$ cat config.mk
export PLATFORM = ihp-sg13g2
export DESIGN_NAME = rsa_operand_loader
export DESIGN_NICKNAME = d
export VERILOG_FILES = /design/src/rtl/rsa_operand_loader_pkg.sv /design/src/rtl/rsa_operand_reg.sv /design/src/rtl/rsa_operand_loader.sv
export SDC_FILE = /design/constraint.sdc
export NUM_CORES = 1
export LEC_CHECK = 0
export ABC_AREA = 1
export BUFFER_PORTS_ARGS = -buffer_cell sg13g2_buf_2
export CORE_MARGIN = 20
export CORE_UTILIZATION = 53
export DETAILED_ROUTE_END_ITERATION = 10
export PLACE_DENSITY = 0.81
export SLEW_MARGIN = 10
export SYNTH_ARGS = -nofsm -noshare
export SYNTH_HDL_FRONTEND = slang
export SYNTH_SLANG_ARGS = --single-unit
$ cat constraint.sdc
create_clock -name clock -period 10.7 [get_ports clock]
set_clock_uncertainty 0.2 [all_clocks]
set_input_delay 0.535 -clock clock [delete_from_list [all_inputs] [get_ports clock]]
set_output_delay 0.535 -clock clock [all_outputs]
set_load 0.01 [all_outputs]
$ cat src/rtl/rsa_operand_loader_pkg.sv
// Shared definitions for the RSA operand loader: default width, operand select
// codes and handshake FSM states.
package rsa_operand_loader_pkg;

  localparam int BITS_DEF = 128;
  localparam int CNT_W    = 5;

  typedef enum logic [1:0] {
    SEL_M    = 2'd0,
    SEL_E    = 2'd1,
    SEL_N    = 2'd2,
    SEL_NONE = 2'd3
  } sel_e;

  typedef enum logic [2:0] {
    ST_IDLE  = 3'd0,
    ST_CHECK = 3'd1,
    ST_GO    = 3'd2,
    ST_ARM   = 3'd3,
    ST_WAIT  = 3'd4
  } state_e;

endpackage

$ cat src/rtl/rsa_operand_reg.sv
// One operand register: byte-wide left shift on write, clear, and a byte count
// that saturates at the number of bytes in the operand.
module rsa_operand_reg
  import rsa_operand_loader_pkg::*;
#(
  parameter int BITS = BITS_DEF
) (
  input  logic             clock,
  input  logic             reset,
  input  logic             wr_en,
  input  logic             clr_en,
  input  logic [7:0]       sw,
  output logic [BITS-1:0]  op,
  output logic [CNT_W-1:0] cnt
);

  localparam int NBYTE = BITS / 8;
  localparam logic [CNT_W-1:0] CNT_MAX = CNT_W'(NBYTE);

  logic [BITS-1:0]  op_q,  op_d;
  logic [CNT_W-1:0] cnt_q, cnt_d;

  // Next operand value and count; clear wins over write.
  always_comb begin
    op_d  = op_q;
    cnt_d = cnt_q;
    if (clr_en) begin
      op_d  = {BITS{1'b0}};
      cnt_d = {CNT_W{1'b0}};
    end else if (wr_en) begin
      op_d = {op_q[BITS-9:0], sw};
      if (cnt_q != CNT_MAX) begin
        cnt_d = cnt_q + 5'd1;
      end else begin
        cnt_d = cnt_q;
      end
    end else begin
      op_d  = op_q;
      cnt_d = cnt_q;
    end
  end

  // Operand and count registers.
  always_ff @(posedge clock or posedge reset) begin
    if (reset) begin
      op_q  <= {BITS{1'b0}};
      cnt_q <= {CNT_W{1'b0}};
    end else begin
      op_q  <= op_d;
      cnt_q <= cnt_d;
    end
  end

  assign op  = op_q;
  assign cnt = cnt_q;

endmodule

$ cat src/rtl/rsa_operand_loader.sv
// Loads M/E/N from switch bytes, validates N, issues a one-cycle go to the
// Montgomery exponentiator and latches its result on done.
module rsa_operand_loader
  import rsa_operand_loader_pkg::*;
#(
  parameter int BITS = BITS_DEF
) (
  input  logic             clock,
  input  logic             reset,
  input  logic [7:0]       sw,
  input  logic [1:0]       sel,
  input  logic             wr,
  input  logic             clr,
  input  logic             start,
  input  logic             exp_done,
  input  logic [BITS-1:0]  exp_result,
  output logic [BITS-1:0]  m_out,
  output logic [BITS-1:0]  e_out,
  output logic [BITS-1:0]  n_out,
  output logic             exp_go,
  output logic [BITS-1:0]  result,
  output logic             result_valid,
  output logic             busy,
  output logic             err,
  output logic [4:0]       byte_cnt
);

  state_e          state_q, state_d;
  logic [BITS-1:0] result_q, result_d;
  logic            rv_q, rv_d;
  logic            err_q, err_d;
  logic            go_q, go_d;
  logic            busy_q, busy_d;

  logic             idle_s;
  logic [CNT_W-1:0] m_cnt_s, e_cnt_s, n_cnt_s;

  assign idle_s = (state_q == ST_IDLE);

  rsa_operand_reg #(.BITS(BITS)) u_m (
    .clock (clock), .reset (reset),
    .wr_en (wr  & idle_s & (sel == SEL_M)),
    .clr_en(clr & idle_s & (sel == SEL_M)),
    .sw    (sw), .op (m_out), .cnt (m_cnt_s)
  );

  rsa_operand_reg #(.BITS(BITS)) u_e (
    .clock (clock), .reset (reset),
    .wr_en (wr  & idle_s & (sel == SEL_E)),
    .clr_en(clr & idle_s & (sel == SEL_E)),
    .sw    (sw), .op (e_out), .cnt (e_cnt_s)
  );

  rsa_operand_reg #(.BITS(BITS)) u_n (
    .clock (clock), .reset (reset),
    .wr_en (wr  & idle_s & (sel == SEL_N)),
    .clr_en(clr & idle_s & (sel == SEL_N)),
    .sw    (sw), .op (n_out), .cnt (n_cnt_s)
  );

  // Byte count of the currently selected operand.
  always_comb begin
    byte_cnt = 5'd0;
    case (sel)
      SEL_M:   byte_cnt = m_cnt_s;
      SEL_E:   byte_cnt = e_cnt_s;
      SEL_N:   byte_cnt = n_cnt_s;
      default: byte_cnt = 5'd0;
    endcase
  end

  // Handshake FSM. ARM refuses to proceed while a stale done from the
  // previous run is still high, so WAIT only ever sees this run's done edge.
  always_comb begin
    state_d  = state_q;
    result_d = result_q;
    rv_d     = rv_q;
    err_d    = err_q;
    case (state_q)
      ST_IDLE: begin
        if (start) state_d = ST_CHECK;
        else       state_d = ST_IDLE;
      end
      ST_CHECK: begin
        if (n_out[0] == 1'b0) begin
          err_d   = 1'b1;
          state_d = ST_IDLE;
        end else begin
          err_d   = 1'b0;
          rv_d    = 1'b0;
          state_d = ST_GO;
        end
      end
      ST_GO: state_d = ST_ARM;
      ST_ARM: begin
        if (exp_done == 1'b0) state_d = ST_WAIT;
        else                  state_d = ST_ARM;
      end
      ST_WAIT: begin
        if (exp_done == 1'b1) begin
          result_d = exp_result;
          rv_d     = 1'b1;
          state_d  = ST_IDLE;
        end else begin
          state_d = ST_WAIT;
        end
      end
      default: state_d = ST_IDLE;
    endcase
    go_d   = (state_d == ST_GO);
    busy_d = (state_d != ST_IDLE);
  end

  // FSM state and registered handshake outputs.
  always_ff @(posedge clock or posedge reset) begin
    if (reset) begin
      state_q  <= ST_IDLE;
      result_q <= {BITS{1'b0}};
      rv_q     <= 1'b0;
      err_q    <= 1'b0;
      go_q     <= 1'b0;
      busy_q   <= 1'b0;
    end else begin
      state_q  <= state_d;
      result_q <= result_d;
      rv_q     <= rv_d;
      err_q    <= err_d;
      go_q     <= go_d;
      busy_q   <= busy_d;
    end
  end

  assign exp_go       = go_q;
  assign result       = result_q;
  assign result_valid = rv_q;
  assign err          = err_q;
  assign busy         = busy_q;

endmodule

---- Word level (Yosys, flattened, before mapping) ----
Cells that the tools add are included.
operators by class
  add/subtract/negate cells ............... 3
  equality and inequality tests ........... 12
  multiplexer cells ....................... 25
  bitwise gates (word level) .............. 8
  reduce and logical (&&, ||, !) cells .... 15
operators by type and width
  cell                                            number
  2-to-1 mux 128 bit                              6
  2-to-1 mux 5 bit                                9
  adder 5 x 1 -> 5 bit (second input constant)    3
  != test 5 bit (second input constant)           3
  one-hot mux 3 bit (5 select lines)              1
  one-hot mux 5 bit (3 select lines)              1
  nonzero test 2 bit                              7
  == test 3 x 2 -> 1 bit (second input constant)  3
  AND 1 bit                                       8
  AND reduction 2 bit                             4
  2-to-1 mux 3 bit                                2
  2-to-1 mux 1 bit                                4
  == test 3 x 1 -> 1 bit (second input constant)  1
  == test 3 bit (second input constant)           1
  zero test 3 bit                                 1
  AND reduction 3 bit                             1
  nonzero test 3 bit                              1
  == test 2 x 1 -> 1 bit (second input constant)  1
  == test 2 bit (second input constant)           1
  zero test 2 bit                                 1
  2-to-1 mux 2 bit                                1
  != test 2 x 1 -> 1 bit (second input constant)  1
  != test 2 bit (second input constant)           1
  one-hot mux 1 bit (2 select lines)              1
word-level totals
  flip-flop bits (word level) ............. 534
  input port bits ......................... 144
  output and inout port bits .............. 521
  word-level logic and storage cells ...... 75

---- Longest topological paths before layout ----
Gate-level depths: netlist of the first run.
  word-level depth ........................ 5
  depth in mapped cells ................... 12

---- Cells and area by module ----
A second synthesis of the first run with hierarchy kept.
second synthesis, totals
  cells, all modules ...................... 2189
  area total of the unflattened synthesis .. 39858.7 um^2
by module, submodules not included
  module              instances  cells an instance  area an instance (um^2)  sequential area each (um^2)
  rsa_operand_reg     3          526                9814.1                   6515.5
  rsa_operand_loader  1          611                10416.5                  6613.5

---- Worst setup path after synthesis of the first run ----
No wires, ideal clock.
  path type ............................... input-to-output
  from .................................... in sel[0]
  to ...................................... out byte_cnt[0]
  arrival ................................. 887 ps
  path slack .............................. 9078 ps
  stages .................................. 5
  path buffers ............................ 0
  path through ............................ inv_1 -> nand2_1 -> inv_1 -> nand2_1 -> nand3_1
on the way
  cells in the longest elaborated chain, start to end .. 2
  elaborated cells between the ends (all ways) .. 4
  those cells by class .................... 2 x eq/ne; 1 x mux; 1 x reduce/logical
RTL lines
  what                                   line                      text
  from (decl)                            rsa_operand_loader.sv:11  input logic [1:0] sel,
  == test 2 bit (tied with other cells)  rsa_operand_loader.sv:64  case (sel)
  one-hot mux 5 bit (3 select lines) *   rsa_operand_loader.sv:64
  to (decl)                              rsa_operand_loader.sv:25  output logic [4:0] byte_cnt
Every way passes the cells marked *; elsewhere a longest branch is shown, timed or not.

---- Worst setup path after layout of the first run ----
  from .................................... in sel[0]
  to ...................................... reg u_n.op_q[124] (netlist: u_n.op[124])
on the way
  cells in the longest elaborated chain, start to end .. 3
  elaborated cells between the ends (all ways) .. 5
  those cells by class .................... 1 x eq/ne; 1 x mux; 2 x bitwise; 1 x reduce/logical
RTL lines
  what                                                      line                                                text
  == test 2 bit *                                           rsa_operand_loader.sv:56, rsa_operand_loader.sv:57
  AND 1 bit (on tied branches)                              rsa_operand_loader.sv:57, rsa_operand_loader.sv:56
  2-to-1 mux 128 bit or nonzero test 2 bit (tied branches)  --
  to (signal assigned)                                      rsa_operand_reg.sv:46                               op_q <= {BITS{1'b0}};
  to (signal assigned)                                      rsa_operand_reg.sv:49                               op_q <= op_d;
  to (decl)                                                 rsa_operand_reg.sv:20                               logic [BITS-1:0] op_q, op_d;
Marks and branches as above.
A chain may end at the register's enable or synchronous reset.

==> impl_metrics.csv, run 1 <==
group,metric,value,unit
sta,setup_tns,0,ns
synth,synthTopCellsByArea,"dfrbpq_1 (63%), o21ai_1 (8.1%), nand3_1 (7.4%)",
floorplanning,coreArea,0.0768,sq mm
routing,via_per_inst,6.23,
synth,synth_comb_area_leader,"simple AND/OR/NAND/NOR gates",
critical_path,crit_arrival,2.87,ns
synth,yosysSeqAreaShare,0.634,
synth,ys_ff_latch,534,
critical_path,cp-startpoint,"sel[0]",
clocking,clk_path_buf_depth,3,
clocking,cts_max_level,4,
critical_path,path_class,"primary input to register",
routing,drtAntennaViolNets,0,
synth,synthXorXnorAreaFrac,0.00211,
sta,relSlewSlack,0.708,
synth,syn_area,0.0413,sq mm
status,failed_checks,"fanout limit",
synth,yosys.area.top_type,"dfrbpq_1",
placed_design,place_hpwl,82.3,mm
synth,ys_top_cells_by_count,"dfrbpq_1 (534), o21ai_1 (370), inv_1 (346)",
routing,routed_wirelength,105,mm
synth,synth_cell_types,23,
sta,finalMaxSlewViolations,0,
floorplanning,num_rows,73,
synth,yosys.area_share.simple,0.109,
floorplanning,tap_cells,0,
finish,area_growth,24.5,%
sta,drv_fanout,1,
sta,fmax,0.346,GHz
synth,synth_compound_area_frac,0.0825,
clocking,postCtsSetupRepairBufs,0,
synth,synth_top_area_frac,0.634,
global_route,grt_pass1_wl,151,mm
synth,synth.area.mux_share,0.0668,
clocking,clk_pin_slew_worst_paths,0.02,ns
sta,hold_viol_final,0,
critical_path,crit_chain,"buf_2 > inv_1 > nand2_1 > nor3_2 > buf_1 > buf_1 > buf_1 > buf_1 > buf_1 > buf_1 > buf_1 > buf_1 > buf_1 > nand3_1 > o21ai_1",
global_route,grt_pass1_vias,18400,
placed_design,placed_cell_area,0.0469,sq mm
sta,rsz0062_at_grt,"false",
floorplanning,die_w,319,um
power_and_ir_drop,irDropWorstVdd,0.00328,V
critical_path,cp_slowest_stage_delay,0.30,ns
critical_path,worst_path_max_delay_cell,"nor3_2",
sta,worst_pin_slew,0.733,ns
critical_path,rr_startpoint,"state_q[1]$_DFF_PP0_",
critical_path,cpMostUsedCell,"buf_1",
clocking,cts-root-buf,"buf_16",
floorplanning,pin_count,665,
hold_path,min_from,"u_n.op[122]$_DFFE_PP0P_",
critical_path,endpoint_kind,"register",
clocking,numCtsBuffers,84,
finish,diodes,0,
synth,yosysWarningCount,1,
floorplanning,die-area,0.102,sq mm
routing,dr.pass1.iters,5,
synth,syn_inst,2101,
clocking,cts_sinks,534,
power_and_ir_drop,leakage,2040,nW
finish,layout-drive-gt1-share,0.259,
sta,postLayoutSetupSlackWorst,7.81,ns
critical_path,setup.worst_path.start_class,"primary input",
clocking,cts_hold_buf,0,
floorplanning,die_h,319,um
routing,post-route-drc-count,0,
placed_design,preCtsSetupSlack,7.50,ns
sta,setup_viol,0,
global_route,overflow,0,
placed_design,place_congestion,0.644,
power_and_ir_drop,fin_total_pwr,8.04,mW
floorplanning,start_util,0.537,
run,maxCapViolCount,0,
synth,ys.flop_type,"dfrbpq_1",
clocking,cts_tree,"built",
status,status,"finished with violations",
routing,drt_iter0_markers,1312,
critical_path,cp_max_fo,8,
power_and_ir_drop,power_density,157,mW/mm^2
routing,vias,18600,
clocking,clk_latency,0.32,ns
global_route,grt_max_degree,17,
clocking,post_cts_resized,0,
global_route,antenna_found_initial,0,
hold_path,hold_class,"register to register",
sta,period_share,0.270,
synth,synth.avg_cell_area,19.6,sq um
finish,stdcell_area,0.0514,sq mm
critical_path,cp.required,10.68,ns
routing,routedWlPerCell,34.9,um
synth,synth_fp_nets,2245,
global_route,grtUsageTotal,0.129,
finish,nets,3125,
sta,post-route-min-period,2.89,ns
placed_design,io_buffers,664,
synth,synth.most_common_cell,"dfrbpq_1",
-- per-layer routing --
| metal | routed length, um | up-vias | GRT usage | part of all wire |
|---|---|---|---|---|
| Metal5 | 106 | - | 0 | 0.0010 |
| Metal4 | 4650 | 12 | 0.00472 | 0.044 |
| Metal3 | 45600 | 640 | 0.198 | 0.44 |
| Metal2 | 54200 | 8916 | 0.326 | 0.52 |
| Metal1 | - | 9072 | - | - |
-- kinds of logic (layout without fill, tap and decap cells) --
kind of cell    Yosys count  in the layout
simple gates            526            526
compound gates          375            375
xor+xnor                  6              6
buf+inv                 508           1400
flops                   534            534
mux                     152            152
-- where the power goes --
group / switching (mW) / internal [mW]
clock: 0.616 / 1.31
combinational: 0.974 / 0.779
sequential: 0.488 / 3.87
total: 2.08 / 5.96
-- flip-flops by register name, summed over array words and instances (netlist names) --
signal	count
err	1
u_e.cnt	5
result	128
busy	1
u_n.op	128
u_n.cnt	5
state_q	3
u_m.cnt	5
u_e.op	128
u_m.op	128
result_valid	1
exp_go	1
-- worst paths after layout --
| path | end | slack, ns | cells after the start |
|---|---|---|---|
| worst max-delay path | u_n.op[124]$_DFFE_PP0P_ | 7.81 | 15 |
| worst min-delay path | u_n.op[122]$_DFFE_PP0P_ | 0.1 | 2 |
| worst max register to register | u_n.op[124]$_DFFE_PP0P_ | 7.83 | 14 |
| worst min register to register | u_n.op[122]$_DFFE_PP0P_ | 0.1 | 2 |
| max in group asynchronous | u_m.op[114]$_DFFE_PP0P_ | 7.82 | 12 |
| min in group asynchronous | result[50]$_DFFE_PP0P_ | 0.32 | 2 |
-- per-stage QoR --
stage	hold slack, ns	utilization	instances
floorplan	0.0918	-	2101
global placement	0.0819	0.611	2895
detailed placement	0.0939	0.611	2895
CTS	0.0972	0.668	2993
global route	0.105	0.668	2993
finish	0.0972	0.668	2993
-- placed cells by master, fill, tap and decap left out --
cell type and count:
inv_1 346, dfrbpq_1 534, nand2_2 1, buf_1 288, nand2_1 141, nand4_1 1, xnor2_1 6, a21oi_1 4
a21o_1 1, inv_2 4, nor3_2 2, nor2_1 22, nand3_1 335, buf_2 664, mux2_1 152, inv_4 1
nor2b_1 12, nor3_1 5, buf_16 97, o21ai_1 370, nor2_2 7
-- critical path: cells and delay by family --
| family | cells | cell delay, ns |
|---|---|---|
| buffers and inverters | 11 | 1.73 |
| and+or+nand+nor | 3 | 0.55 |
| AOI/OAI and AO/OA | 1 | 0.06 |
-- layout make-up --
| type | count | area [sq um] |
|---|---|---|
| Sequential cell | 534 | 26200 |
| Fill cell | 3261 | 25500 |
| Multi-Input combinational cell | 1059 | 10800 |
| Timing Repair Buffer | 952 | 8110 |
| Clock buffer | 97 | 4400 |
| Inverter | 350 | 1920 |
| Clock inverter | 1 | 7.26 |
No activity file was read; power rests on OpenSTA's default activity.
==> run 2, diff against run 1 <==
--- a/config.mk
+++ b/config.mk
@@ -8,9 +8,9 @@
 export ABC_AREA = 1
 export BUFFER_PORTS_ARGS = -buffer_cell sg13g2_buf_2
 export CORE_MARGIN = 20
-export CORE_UTILIZATION = 53
+export CORE_UTILIZATION = 48
 export DETAILED_ROUTE_END_ITERATION = 10
-export PLACE_DENSITY = 0.81
+export PLACE_DENSITY = 0.77
 export SLEW_MARGIN = 10
 export SYNTH_ARGS = -nofsm -noshare
 export SYNTH_HDL_FRONTEND = slang
==> constraint.sdc (replaced) <==
create_clock -name clock -period 2.4 [get_ports clock]
set_clock_uncertainty 0.2 [all_clocks]
set_input_delay 0.12 -clock clock [delete_from_list [all_inputs] [get_ports clock]]
set_output_delay 0.12 -clock clock [all_outputs]
set_load 0.01 [all_outputs]
==> impl_metrics.csv, run 2 (synthesis results as in run 1) <==
group,metric,value,unit
status,status,"finished with violations",
status,failed_checks,"fanout limit",
routing,via_per_inst,6.28,
routing,dr_wl_metal4,7.21,mm
placed_design,placed_cell_area,0.0474,sq mm
power_and_ir_drop,power_frac_comb,0.225,
clocking,clk_path_buf_depth,3,
floorplanning,coreArea,0.0841,sq mm
finish,diodes,0,
sta,postLayoutSetupSlackWorst,0.579,ns
sta,setup_tns,0,ns
run,maxCapViolCount,0,
routing,drtAntennaViolNets,0,
critical_path,crit_arrival,1.82,ns
clocking,numCtsBuffers,84,
power_and_ir_drop,clock_power_share,0.240,
critical_path,worst_path_max_delay_cell,"buf_1",
routing,vias,20000,
sta,finalMaxSlewViolations,0,
sta,hold_viol_final,0,
finish,mostFrequentLayoutCells,"buf_2 (673), dfrbpq_1 (534), o21ai_1 (370)",
clocking,cts_max_level,4,
routing,metal3_length,45.0,mm
global_route,overflow,0,
power_and_ir_drop,power_density,671,mW/mm^2
clocking,clk_pin_slew_worst_paths,0.03,ns
clocking,cts-root-buf,"buf_16",
global_route,grt_pass1_vias,19600,
sta,setup_viol,0,
placed_design,preCtsSetupSlack,0.569,ns
placed_design,io_buffers,664,
finish,multi_input_area,0.0108,sq mm
finish,stdcell_area,0.0541,sq mm
floorplanning,num_rows,76,
finish,regArea,0.0262,sq mm
floorplanning,die-area,0.111,sq mm
routing,routedWlPerCell,36.4,um
sta,fmax,0.549,GHz
critical_path,path_class,"register to register",
power_and_ir_drop,p_sw,9.55,mW
global_route,grtUsageTotal,0.131,
sta,worst_pin_slew,0.358,ns
finish,area_growth,31.1,%
sta,relSlewSlack,0.857,
sta,drv_fanout,1,
finish,layout-drive-gt1-share,0.248,
floorplanning,die_h,333,um
global_route,grt_max_degree,17,
power_and_ir_drop,irDropWorstVdd,0.0185,V
sta,period_share,0.759,
placed_design,place_hpwl,85.4,mm
finish,fillers,3785,
routing,wl_metal2,63.5,mm
clocking,cts_tree,"built",
clocking,post_cts_resized,0,
critical_path,cp_max_fo,8,
critical_path,cp.required,2.40,ns
power_and_ir_drop,seq_power_share,0.536,
power_and_ir_drop,fin_total_pwr,36.3,mW
power_and_ir_drop,switching_share,0.263,
sta,post-route-min-period,1.82,ns
routing,routed_wirelength,116,mm
floorplanning,pin_count,665,
floorplanning,die_w,333,um
routing,dr.pass1.iters,5,
sta,rsz0062_at_grt,"false",
power_and_ir_drop,internal-power,26.8,mW
finish,final_common_cell,"buf_2",
global_route,grt_pass1_wl,165,mm
critical_path,crit_chain,"nor2_2 > nand2_2 > nor3_2 > buf_8 > buf_1 > buf_1 > buf_1 > nand3_1 > o21ai_1",
critical_path,endpoint_kind,"register",
floorplanning,tap_cells,0,
clocking,clk_latency,0.33,ns
critical_path,setup.worst_path.start_class,"register",
critical_path,cpMostUsedCell,"buf_1",
critical_path,crit_family,"buffers and inverters",
global_route,antenna_found_initial,0,
clocking,cts_sinks,534,
critical_path,cp_num_buf_inv,4,
critical_path,cp_slowest_stage_delay,0.22,ns
placed_design,place_congestion,0.603,
floorplanning,start_util,0.491,
routing,post-route-drc-count,0,
finish,nets,3312,
routing,drt_iter0_markers,1538,
power_and_ir_drop,leakage,2360,nW
hold_path,hold_class,"register to register",
==> run 2: changes by cell type in the layout (fill, tap and decap cells not counted) <==
cell,before,now
buf_2,664,673
buf_8,0,4
buf_1,288,320
dlygate4sd3_1,0,142
inv_1,346,345
inv_8,0,1
==> run 2: layout make-up <==
class,instances,share of cell area
Inverter,350,0.0357
Clock buffer,97,0.0813
Multi-Input combinational cell,1059,0.199
Sequential cell,534,0.484
Clock inverter,1,0.000134
Timing Repair Buffer,1139,0.200
==> run 2: worst paths after layout <==
check / depth (start not counted) / end / start / slack, ns
worst min-delay path: 2 / u_n.op[120]$_DFFE_PP0P_ / u_n.op[120]$_DFFE_PP0P_ / 0.10
worst max-delay path: 9 / u_m.op[22]$_DFFE_PP0P_ / state_q[1]$_DFF_PP0_ / 0.58
min in group asynchronous: 4 / u_e.op[14]$_DFFE_PP0P_ / reset / 0.39
worst min register to register: 2 / u_n.op[120]$_DFFE_PP0P_ / u_n.op[120]$_DFFE_PP0P_ / 0.10
worst max register to register: 9 / u_m.op[22]$_DFFE_PP0P_ / state_q[1]$_DFF_PP0_ / 0.58
max in group asynchronous: 6 / result[0]$_DFFE_PP0P_ / reset / 0.91
==> run 2: worst register-to-register path: stages, from the launching register on <==
cell and delay [ns]:
dfrbpq_1 0.20, nor2_2 0.12, nand2_2 0.15, nor3_2 0.14, buf_8 0.12, buf_1 0.15
buf_1 0.22, buf_1 0.21, nand3_1 0.11, o21ai_1 0.06
==> run 2: metal layers <==
| metal | vias to the layer above | global-route usage | part of all wire |
|---|---|---|---|
| Metal3 | 826 | 0.181 | 0.39 |
| Metal5 | - | 0 | 0.00042 |
| Metal2 | 9659 | 0.350 | 0.55 |
| Metal1 | 9470 | - | - |
| Metal4 | 7 | 0.0126 | 0.062 |
==> run 2: power by group through the flow <==
stage	logic (mW)	clock network (mW)	registers, mW
finish	8.16	8.70	19.4
floorplan	3.36	0	19.3
global route	8.80	9.01	19.8
detailed placement	7.84	0	19.4
CTS	8.07	8.63	19.3
global placement	7.64	0	19.3
==> run 2: what timing repair did <==
action                     CTS  global route
hold buffers               142             0
setup endpoints to repair    0             0
setup buffers                0             0
hold endpoints to repair   172             0
==> run 2: through the flow <==
| stage | std cells | utilization | hold WS, ns |
|---|---|---|---|
| 6_report | 3180 | 0.643 | 0.101 |
| 5_1_grt | 3180 | 0.643 | 0.0923 |
| 4_1_cts | 3180 | 0.643 | 0.0706 |
| 3_5_place_dp | 2940 | 0.563 | 0.0909 |
| 3_3_place_gp | 2940 | 0.563 | 0.0861 |
| 2_1_floorplan | 2101 | - | 0.0371 |
==> run 3, diff against run 2 <==
--- a/config.mk
+++ b/config.mk
@@ -8,9 +8,9 @@
 export ABC_AREA = 1
 export BUFFER_PORTS_ARGS = -buffer_cell sg13g2_buf_2
 export CORE_MARGIN = 20
-export CORE_UTILIZATION = 48
+export CORE_UTILIZATION = 53
 export DETAILED_ROUTE_END_ITERATION = 10
-export PLACE_DENSITY = 0.77
+export PLACE_DENSITY = 0.81
 export SLEW_MARGIN = 10
 export SYNTH_ARGS = -nofsm -noshare
 export SYNTH_HDL_FRONTEND = slang
==> constraint.sdc (replaced) <==
create_clock -name clock -period 1.72 [get_ports clock]
set_clock_uncertainty 0.2 [all_clocks]
set_input_delay 0.086 -clock clock [delete_from_list [all_inputs] [get_ports clock]]
set_output_delay 0.086 -clock clock [all_outputs]
set_load 0.01 [all_outputs]
==> impl_metrics.csv, run 3 (synthesis results as in run 1) <==
group,metric,value,unit
routing,drtAntennaViolNets,0,
critical_path,cp-startpoint,"state_q[0]$_DFF_PP0_",
finish,diodes,0,
floorplanning,die_h,319,um
sta,rsz0062_at_grt,"true",
floorplanning,die-area,0.102,sq mm
finish,mostFrequentLayoutCells,"buf_2 (724), dfrbpq_1 (533), o21ai_1 (370)",
sta,post-route-min-period,1.70,ns
finish,fillers,2942,
routing,routed_wirelength,125,mm
status,failed_checks,"fanout limit",
finish,instances_no_fill,3227,
critical_path,setup.worst_path.start_class,"register",
run,maxCapViolCount,0,
clocking,clk_pin_slew_worst_paths,0.03,ns
placed_design,place_congestion,0.631,
critical_path,crit_arrival,1.67,ns
placed_design,io_buffers,664,
critical_path,path_class,"register to register",
routing,routedWlPerCell,38.6,um
global_route,grt_pass1_wl,176,mm
sta,finalMaxSlewViolations,0,
routing,via_per_inst,6.43,
floorplanning,die_w,319,um
sta,fmax,0.587,GHz
clocking,cts_tree,"built",
global_route,overflow,0,
sta,setup_tns,0,ns
status,status,"finished with violations",
finish,layout-drive-gt1-share,0.271,
floorplanning,tap_cells,0,
sta,drv_fanout,1,
hold_path,min_from,"u_e.op[126]$_DFFE_PP0P_",
power_and_ir_drop,power_density,938,mW/mm^2
floorplanning,start_util,0.537,
finish,final_common_cell,"buf_2",
critical_path,endpoint_kind,"register",
critical_path,r2r_cells,8,
sta,worst_pin_slew,0.346,ns
clocking,numCtsBuffers,84,
critical_path,rrSetupSlack,0.02,ns
critical_path,rr_startpoint,"state_q[0]$_DFF_PP0_",
critical_path,cp_max_fo,8,
critical_path,rr_endpoint,"u_m.op[98]$_DFFE_PP0P_",
clocking,cts-root-buf,"buf_16",
clocking,clk_latency,0.32,ns
power_and_ir_drop,leakage,1920,nW
routing,drt_iter0_markers,1759,
finish,area_growth,33.1,%
sta,hold_viol_final,0,
routing,vias,20800,
clocking,clk_path_buf_depth,3,
critical_path,cp.required,1.68,ns
clocking,cts_sinks,534,
finish,nets,3359,
sta,period_share,0.991,
routing,dr.pass1.iters,5,
floorplanning,pin_count,665,
placed_design,dp_cells,2980,
global_route,antenna_found_initial,0,
global_route,grt_max_degree,17,
floorplanning,num_rows,73,
global_route,grtUsageTotal,0.154,
power_and_ir_drop,irDropWorstVdd,0.0225,V
sta,relSlewSlack,0.862,
routing,post-route-drc-count,0,
sta,setup_viol,0,
critical_path,endpoint,"u_m.op[98]$_DFFE_PP0P_",
floorplanning,coreArea,0.0768,sq mm
placed_design,place_hpwl,85.8,mm
clocking,cts_max_level,4,
global_route,grt_pass1_vias,20300,
hold_path,hold_class,"register to register",
[run 3: cell count changes in the layout (fill, tap and decap cells not counted), moves of 2 or more]
cell	change
nand2_1	-2
buf_8	+15
buf_4	+16
dlygate4sd3_1	+2
nand2_2	+2
buf_2	+51
buf_1	-37
[run 3: worst min path at each step]
stage	endpoint	depth (start not counted)	slack, ns
3_5_place_dp	result[31]$_DFFE_PP0P_	2	0.08
4_1_cts	result[48]$_DFFE_PP0P_	3	0.06
6_report	u_e.op[126]$_DFFE_PP0P_	2	0.1
3_3_place_gp	result[104]$_DFFE_PP0P_	2	0.08
5_1_grt	result[12]$_DFFE_PP0P_	3	0.08
2_1_floorplan	state_q[2]$_DFF_PP0_	2	0.003
[run 3: per-layer routing]
| metal | up-vias | wire length (um) | GRT usage |
|---|---|---|---|
| Metal1 | 9552 | - | - |
| Metal2 | 9976 | 62100 | 0.382 |
| Metal3 | 1180 | 50500 | 0.221 |
| Metal4 | 42 | 11600 | 0.0321 |
| Metal5 | - | 563 | 0.00174 |
[run 3: timing repair]
item,in CTS,in global routing
setup endpoints to repair,3,54
hold buffers,144,0
pin swaps,0,4
resized for setup,1,28
hold endpoints to repair,170,0
setup buffers,0,5
[run 3: critical path, stage by stage, from the launching register on]
cell and delay (ns):
dfrbpq_1 0.19, nor2_2 0.14, nand2_2 0.16, nor3_2 0.18, buf_2 0.16, buf_2 0.15, buf_4 0.14, nand3_1 0.10
o21ai_1 0.11
[run 3: layout make-up]
| cell class | instances | area, sq um | area share |
|---|---|---|---|
| multi-input combinational | 1059 | 10800 | 0.196 |
| clock inverter | 1 | 7.26 | 0.000132 |
| sequential | 534 | 26200 | 0.476 |
| inverter | 350 | 1930 | 0.0351 |
| clock buffer | 97 | 4400 | 0.0801 |
| timing repair buffer | 1186 | 11700 | 0.212 |
[run 3: power breakdown]
group          internal, mW  switching (mW)  total (mW)
clock network          8.19            4.08        12.3
logic                  5.34            6.57        11.9
registers              24.1            3.31        27.4
[run 3: stage by stage]
stage	cell area [sq um]	util	worst slack, ns	hold WS [ns]	power [mW]
after floorplan	41300	-	0.0544	0.00312	31.6
after detailed placement	48000	0.625	-0.00488	0.0802	38.2
after global placement	48000	0.625	0.0600	0.0788	37.7
after global routing	54900	0.715	-0.0389	0.0835	53.1
after CTS	54800	0.713	0.0681	0.0642	50.7
final	54900	0.715	0.0160	0.0984	51.5
